### src/rtl/inst_cache_if.sv
// CPU fetch port and instruction-memory word port of the instruction cache.
// The slave view belongs to the cache; the master view belongs to the pipeline and memory side.
interface inst_cache_if;
  logic        cpu_ren;
  logic [31:0] cpu_addr;
  logic [31:0] cpu_data;
  logic        cpu_stall;
  logic        flush;
  logic        mem_req;
  logic [31:0] mem_addr;
  logic [31:0] mem_din;
  logic        mem_ack;

  modport slave  (input  cpu_ren, cpu_addr, flush, mem_din, mem_ack,
                  output cpu_data, cpu_stall, mem_req, mem_addr);
  modport master (output cpu_ren, cpu_addr, flush, mem_din, mem_ack,
                  input  cpu_data, cpu_stall, mem_req, mem_addr);
endinterface

### src/rtl/inst_cache.sv
// Direct-mapped read-only instruction cache: combinational hits, stall-and-refill on miss,
// one word per memory req/ack, with whole-cache flush.
module inst_cache #(
  parameter int LINES      = 16,
  parameter int LINE_WORDS = 4
) (
  input logic         i_clk,
  input logic         i_rst,
  inst_cache_if.slave bus
);
  localparam int OFF_W = $clog2(LINE_WORDS);
  localparam int IDX_W = $clog2(LINES);
  localparam int TAG_W = 30 - OFF_W - IDX_W;

  typedef enum logic [1:0] {S_IDLE, S_REFILL, S_DONE} state_t;

  state_t             r_state, w_next;
  logic [LINES-1:0]   r_valid;
  logic [TAG_W-1:0]   r_tag  [LINES];
  logic [31:0]        r_data [LINES*LINE_WORDS];
  logic [TAG_W-1:0]   r_miss_tag;
  logic [IDX_W-1:0]   r_miss_idx;
  logic [OFF_W-1:0]   r_cnt;
  logic               r_flush_pend;

  logic [TAG_W-1:0]   w_tag;
  logic [IDX_W-1:0]   w_idx;
  logic [OFF_W-1:0]   w_off;
  logic               w_hit;
  logic               w_last;

  assign w_tag  = bus.cpu_addr[31 -: TAG_W];
  assign w_idx  = bus.cpu_addr[IDX_W+OFF_W+1 : OFF_W+2];
  assign w_off  = bus.cpu_addr[OFF_W+1 : 2];
  assign w_hit  = bus.cpu_ren & r_valid[w_idx] & (r_tag[w_idx] == w_tag);
  assign w_last = (r_cnt == OFF_W'(LINE_WORDS-1));

  always_comb begin
    w_next        = r_state;
    bus.cpu_data  = '0;
    bus.cpu_stall = 1'b0;
    bus.mem_req   = 1'b0;
    bus.mem_addr  = '0;
    case (r_state)
      S_IDLE: begin
        if (w_hit) bus.cpu_data = r_data[{w_idx, w_off}];
        bus.cpu_stall = bus.cpu_ren & ~w_hit;
        if (bus.cpu_ren && !w_hit) w_next = S_REFILL;
      end
      S_REFILL: begin
        bus.cpu_stall = 1'b1;
        bus.mem_req   = 1'b1;
        bus.mem_addr  = {r_miss_tag, r_miss_idx, r_cnt, 2'b00};
        if (bus.mem_ack && w_last) w_next = S_DONE;
      end
      S_DONE: begin
        bus.cpu_stall = 1'b1;
        w_next        = S_IDLE;
      end
      default: w_next = S_IDLE;
    endcase
    // Reset overrides everything, including an in-flight refill request.
    if (i_rst) begin
      w_next        = S_IDLE;
      bus.cpu_data  = '0;
      bus.cpu_stall = 1'b0;
      bus.mem_req   = 1'b0;
      bus.mem_addr  = '0;
    end
  end

  always_ff @(posedge i_clk) begin
    if (i_rst) begin
      r_state      <= S_IDLE;
      r_cnt        <= '0;
      r_flush_pend <= 1'b0;
      r_valid      <= '0;
    end else begin
      r_state <= w_next;
      case (r_state)
        S_IDLE: begin
          if (bus.flush) r_valid <= '0;
          if (bus.cpu_ren && !w_hit) begin
            r_miss_tag <= w_tag;
            r_miss_idx <= w_idx;
            r_cnt      <= '0;
          end
        end
        S_REFILL: begin
          if (bus.flush) r_flush_pend <= 1'b1;
          // Counter holds on the final word; it returns to zero on leaving S_DONE.
          if (bus.mem_ack && !w_last) r_cnt <= r_cnt + 1'b1;
        end
        S_DONE: begin
          if (r_flush_pend || bus.flush) r_valid <= '0;
          else                           r_valid[r_miss_idx] <= 1'b1;
          r_flush_pend <= 1'b0;
          r_cnt        <= '0;
        end
        default: ;
      endcase
    end
  end

  always_ff @(posedge i_clk) begin
    if (!i_rst) begin
      if (r_state == S_REFILL && bus.mem_ack) r_data[{r_miss_idx, r_cnt}] <= bus.mem_din;
      if (r_state == S_DONE)                  r_tag[r_miss_idx] <= r_miss_tag;
    end
  end
endmodule

### src/flat_wrapper.sv
// flat-port wrapper written by rule: the top's interface ports become plain ports
module inst_cache_flat 
#(
  parameter int LINES      = 16,
  parameter int LINE_WORDS = 4
)
  (i_clk, i_rst, bus_cpu_ren, bus_cpu_addr, bus_flush, bus_mem_din, bus_mem_ack, bus_cpu_data, bus_cpu_stall, bus_mem_req, bus_mem_addr);
  inst_cache_if bus_i ();
  input logic i_clk;
  input logic i_rst;
  input wire logic [$bits(bus_i.cpu_ren)-1:0] bus_cpu_ren;
  input wire logic [$bits(bus_i.cpu_addr)-1:0] bus_cpu_addr;
  input wire logic [$bits(bus_i.flush)-1:0] bus_flush;
  input wire logic [$bits(bus_i.mem_din)-1:0] bus_mem_din;
  input wire logic [$bits(bus_i.mem_ack)-1:0] bus_mem_ack;
  output wire logic [$bits(bus_i.cpu_data)-1:0] bus_cpu_data;
  output wire logic [$bits(bus_i.cpu_stall)-1:0] bus_cpu_stall;
  output wire logic [$bits(bus_i.mem_req)-1:0] bus_mem_req;
  output wire logic [$bits(bus_i.mem_addr)-1:0] bus_mem_addr;
  assign bus_i.cpu_ren = bus_cpu_ren;
  assign bus_i.cpu_addr = bus_cpu_addr;
  assign bus_i.flush = bus_flush;
  assign bus_i.mem_din = bus_mem_din;
  assign bus_i.mem_ack = bus_mem_ack;
  assign bus_cpu_data = bus_i.cpu_data;
  assign bus_cpu_stall = bus_i.cpu_stall;
  assign bus_mem_req = bus_i.mem_req;
  assign bus_mem_addr = bus_i.mem_addr;
  inst_cache #(.LINES(LINES), .LINE_WORDS(LINE_WORDS)) u_core (.i_clk(i_clk), .i_rst(i_rst), .bus(bus_i));
endmodule
### config.mk
export PLATFORM = ihp-sg13g2
export DESIGN_NAME = inst_cache_flat
export DESIGN_NICKNAME = d
export VERILOG_FILES = /design/src/rtl/inst_cache_if.sv /design/src/rtl/inst_cache.sv /design/src/flat_wrapper.sv
export SDC_FILE = /design/constraint.sdc
export NUM_CORES = 2
export LEC_CHECK = 0
export ABC_AREA = 0
export BUFFER_PORTS_ARGS = -buffer_cell sg13g2_buf_2
export CAP_MARGIN = 10
export CORE_UTILIZATION = 51
export CTS_BUF_LIST = sg13g2_buf_16
export DETAILED_ROUTE_END_ITERATION = 8
export PLACE_DENSITY_LB_ADDON = 0.1
export SLEW_MARGIN = 20
export SYNTH_ARGS = -nofsm -noshare
export SYNTH_HDL_FRONTEND = slang
export SYNTH_SLANG_ARGS = --single-unit
export TNS_END_PERCENT = 10
### constraint.sdc
create_clock -name i_clk -period 7.7 [get_ports i_clk]
set_input_delay 1.925 -clock i_clk [delete_from_list [all_inputs] [get_ports i_clk]]
set_output_delay 1.925 -clock i_clk [all_outputs]
set_load 0.05 [all_outputs]
Yosys cells after proc, flatten, opt, wreduce, memory -nomap -nowiden:

Memories as Yosys holds them, arrays and structs flattened.
Cells that the tools add are included.
Widths: inputs -> output; s select.

* $lt $le $gt $ge: 3
* eq/ne operators: 9
* bitwise gates (word level): 6
* add/subtract/negate cells: 1
* reduce and logical (&&, ||, !) cells: 18
* multiplexer cells: 30

Operators by type and width (number)
* $mux 32: 5
* $mux 16: 2
* $pmux 16 s2: 1
* $eq 24x24->1: 1
* $or 16x16->16: 1
* $mux 1: 12
* $lt 4x5->1 const B: 2
* $mux 2: 4
* $ne 2x1->1 const B: 3
* $pmux 2 s3: 1
* $reduce_and 2->1: 3
* $reduce_and 3->1: 2
* $logic_and 1x1->1: 5
* $bmux 1 s4: 1
* $demux 1 s4: 1
* $eq 2x2->1 const B: 2
* $ge 4x1->1 const B: 1
* $ne 2x2->1 const B: 2
* $pmux 1 s2: 2
* $pmux 2 s2: 1
* $reduce_bool 2->1: 2
* $and 1x1->1: 3
* $reduce_bool 3->1: 1
* $add 2x1->2 const B: 1
* 6 further kinds: 8

* input bits: 69
* output and inout bits: 66
* RAM bits: 2432
* logic and storage cells: 75
* register bits: 49
* memories kept: 2

Memory list
* u_core.r_data: depth 64, width 32, rd ports 1, clocked after memory_dff 0, wr ports 1, RTL line inst_cache.sv:20 `logic [31:0] r_data [LINES*LINE_WORDS];`
* u_core.r_tag: depth 16, width 24, rd ports 1, clocked after memory_dff 0, wr ports 1, RTL line inst_cache.sv:19 `logic [TAG_W-1:0] r_tag [LINES];`

Logic depth before layout (Yosys ltp):

* depth in word-level cells: 8
* gate-level depth with buffers: 15
* mapped depth without buffers: 8

Worst setup path after synthesis:

OpenSTA, ideal clock, no wires.

* path kind: input to output
* start point: input port bus_cpu_addr[4]
* end point: output port bus_cpu_data[31]
* required time: 5775 ps
* arrival time: 3657 ps
* slack: 2118 ps
* buffers on the path: 8
* stages: 13
* path through: buf_16 > buf_16 > buf_16 > buf_8 > buf_8 > buf_4 > buf_8 > buf_4 > mux4_1 > mux4_1 > mux4_1 > inv_1 > nor3_1

* longest elaborated chain between the ends: 7
* elaborated cells between the ends (all ways): 10
* classes of those cells: eq/ne: 1; mux: 5; bitwise: 2; memory: 2

RTL lines
* from (decl): RTL line flat_wrapper.sv:12 `input wire logic [$bits(bus_i.cpu_addr)-1:0] bus_cpu_addr;`
* branches (longest 4 deep; another with $mem_v2 16x24)
* $mux 32 *: RTL line inst_cache.sv:46 `if (w_hit) bus.cpu_data = r_data[{w_idx, w_off}];`
* $mux 32 *: RTL line inst_cache.sv:44 `case (r_state)`
* $mux 32 *: RTL line inst_cache.sv:63 `if (i_rst) begin`
* to (decl): RTL line flat_wrapper.sv:16 `output wire logic [$bits(bus_i.cpu_data)-1:0] bus_cpu_data;`

Mark *: on every way between the ends. The select of a mux whose other input is x is not followed.

Worst setup path in the final report:

* start point: input port bus_cpu_addr[4]
* end point: output port bus_cpu_data[22]

The elaborated chain is that of the path after synthesis.

==> results.tsv <==
stage	metric	value	unit
outcome	status	finished with violations	
outcome	violations	fanout limit	
clock_tree	path_clk_slew	0.02	ns
timing	period_share	89.6	%
hold_path	whs_path_depth	2	
critical_path	crit_arrival	4.97	ns
logic_synthesis	avgSynthCellArea	29.1	sq um
drt	via_count	65900	
layout	multi_input_area	79900	sq um
pwr	p_comb_share	5.7	%
pwr	p_leak	11900	nW
critical_path	path_max_fanout	8	
floorplanning	dieArea	460000	sq um
logic_synthesis	synth_top_cell_area_share	57.6	%
layout	final_common_cell	mux2_1	
layout	area_delta_synth_final	17.0	%
floorplanning	die_h	678	um
clock_tree	ctsHoldBuffers	0	
grt	grt-ovfl-total	0	
drt	highest_layer	Metal5	
logic_synthesis	ys_seq_area_share	57.6	%
logic_synthesis	post-synth-top-area-cell	dfrbpq_1	
logic_synthesis	synthFlopType	dfrbpq_1	
drt	wl_metal3	194	mm
clock_tree	cts_htree_levels	6	
pwr	total_power	0.0322	W
drt	drtPass1Iterations	5	
timing	setup_slack	0.802	ns
logic_synthesis	synth_seq_cells	2481	
pwr	pwr-share-seq	58.4	%
place	dpl_worst_slack	0.776	ns
flow_run	cap_violations	0	
pwr	clock_power_share	35.9	%
timing	rsz0062_at_grt	no	
floorplanning	rows	169	
timing	skew	0.0177	ns
clock_tree	insertion_delay	0.47	ns
timing	period_needed	6.90	ns
timing	slew_violations	0	
critical_path	critPathRequiredTime	5.78	ns
floorplanning	tapCellCount	0	
timing	fin_setup_tns	0	ns
logic_synthesis	synthCells	7256	
hold_path	hp-start	u_core.r_valid[0]	
clock_tree	cts_tree	built	
floorplanning	io-pin-count	135	
timing	drv_fanout	1	
logic_synthesis	synth_area	211000	sq um
drt	drtIter0Drc	2978	
timing	worst_slew_pin_slew	1.54	ns
logic_synthesis	ys_warn_count	1	
logic_synthesis	synth_cell_type_count	41	
drt	viasPerCell	6.32	
pwr	p_sw_share	15.7	%
place	io_buffers	130	
critical_path	reg2reg_from	u_core.r_state[1]	
logic_synthesis	ys_top_cells_by_area	dfrbpq_1, mux2_1, mux4_1, buf_1, buf_4	
pwr	p_int	0.0271	W
drt	drc_errors	0	
place	place_congestion	0.459	
clock_tree	cts_resized	0	
floorplanning	initial_core_util	51.4	%
drt	wl_metal2	233	mm
pwr	p_sw	0.00506	W
critical_path	cp-startpoint	bus_cpu_addr[4]	
grt	grt_pass1_vias	72200	
place	place_hpwl	321	mm
hold_path	holdCritPathClass	flip-flop to flip-flop	
critical_path	cp-end-kind	primary output	
grt	grt_pass1_wl	623	mm
timing	holdWs	0.283	ns
clock_tree	cts_buffer_depth	4	
critical_path	worstSetupPathType	primary input to primary output	
drt	wirelength	434	mm
grt	antenna_found_initial	8	
timing	max_freq	0.145	GHz
timing	relSlewSlack	38.7	%
place	postPlaceCellArea	229000	sq um
drt	wire_per_inst	41.6	um
layout	drive_gt1_share	6.46	%
layout	nets	10500	
clock_tree	cts_setup_buffers	0	
timing	setup_violations	0	
drt	ant_nets	0	
layout	mostFrequentLayoutCells	mux2_1, dfrbpq_1, tiehi	
layout	num-fill-cells	18900	
clock_tree	cts_buffers	392	
layout	finalInstanceArea	247000	sq um
drt	dr_wl_metal4	6.88	mm
clock_tree	cts_root_buf	buf_16	
pwr	power-per-cell-area	130	nW/um^2
grt	grt_max_degree	17	
layout	sequential_cell_area	122000	sq um
clock_tree	cts_sinks	2481	
grt	grtUsageTotal	11.8	%
timing	hold_viol	0	
critical_path	crit_path_start_kind	primary input	
floorplanning	coreArea	411000	sq um
floorplanning	die_width	678	um
pwr	worst_ir_drop_vdd	0.00392	V
critical_path	reg2reg_depth	8	
## power by group through the flow
| stage | clock network, W | logic, W | registers (W) |
|---|---|---|---|
| after global routing | 0.0121 | 0.00198 | 0.0188 |
| after CTS | 0.0116 | 0.00182 | 0.0188 |
| final | 0.0116 | 0.00183 | 0.0188 |
| after global placement | 0 | 0.00178 | 0.0189 |
| after detailed placement | 0 | 0.00180 | 0.0189 |
| after floorplan | 0 | 0.00149 | 0.0188 |
## worst max-delay path, cell delays in order
cell     delay (ns)
buf_2          0.18
buf_4          0.21
buf_1          0.26
buf_4          0.26
mux4_1         0.26
mux4_1         0.21
xnor2_1        0.23
nand2_1        0.10
nor3_1         0.11
nand4_1        0.11
buf_2          0.27
buf_1          0.26
buf_1          0.24
nor3_2         0.13
buf_2          0.17
## kinds of logic after synthesis
kind of cell	count (synthesis)	synth area share (%)
compound gates	117	0.543
buf+inv	938	4.57
flops	2481	57.6
mux	3260	35.2
xor+xnor	35	0.241
simple gates	423	1.89
other cells	2	0.00687
## metal layers
metal   vias to the layer above  GRT usage [%]
Metal5                        -              0
Metal4                       18          0.250
Metal3                      835           19.4
Metal2                    31600           28.5
Metal1                    33500              -
## layout make-up
type | instances | share of cell area (%)
antenna | 1 | 0.00220
sequential | 2481 | 49.2
clock inverter | 1 | 0.00220
multi-input combinational | 3835 | 32.4
tie | 2483 | 7.29
timing repair buffer | 1183 | 3.69
clock buffer | 402 | 7.38
inverter | 40 | 0.0947
## cells in the mapped netlist, types with 2 or more instances
cell,count
mux2_1,2501
dfrbpq_1,2481
mux4_1,759
buf_1,463
buf_2,200
buf_4,185
nor2_1,109
and2_1,68
nand2_1,57
nand3_1,45
o21ai_1,45
nand4_1,43
a22oi_1,38
inv_1,37
buf_8,33
nor3_2,32
a21oi_1,30
xnor2_1,18
buf_16,17
xor2_1,17
nand2b_1,15
nor3_1,12
nor2b_1,11
nor4_1,8
and4_1,5
nor4_2,4
or2_1,3
a21o_1,2
and3_1,2
inv_2,2
nor2_2,2
or3_1,2
or4_1,2
## through the flow
stage,std cells,utilization [%]
CTS,10400,60.2
global placement,10000,55.7
global route,10400,60.2
detailed placement,10000,55.7
floorplan,9737,-
finish,10400,60.2
## final timing paths
| kind | slack, ns | end |
|---|---|---|
| min reg2reg | 0.28 | u_core.r_valid[0] |
| min | 0.28 | u_core.r_valid[0] |
| max | 0.80 | bus_cpu_data[22] |
| max reg2reg | 4.36 | u_core.r_data[11][22] |
## flip-flops by register name (all words and copies together), names as in the netlist
register             count
u_core.r_miss_tag       24
u_core.r_miss_idx        4
u_core.r_valid          16
u_core.r_flush_pend      1
u_core.r_data         2048
u_core.r_tag           384
u_core.r_state           2
u_core.r_cnt             2
Power figures use the tool's default switching activity.
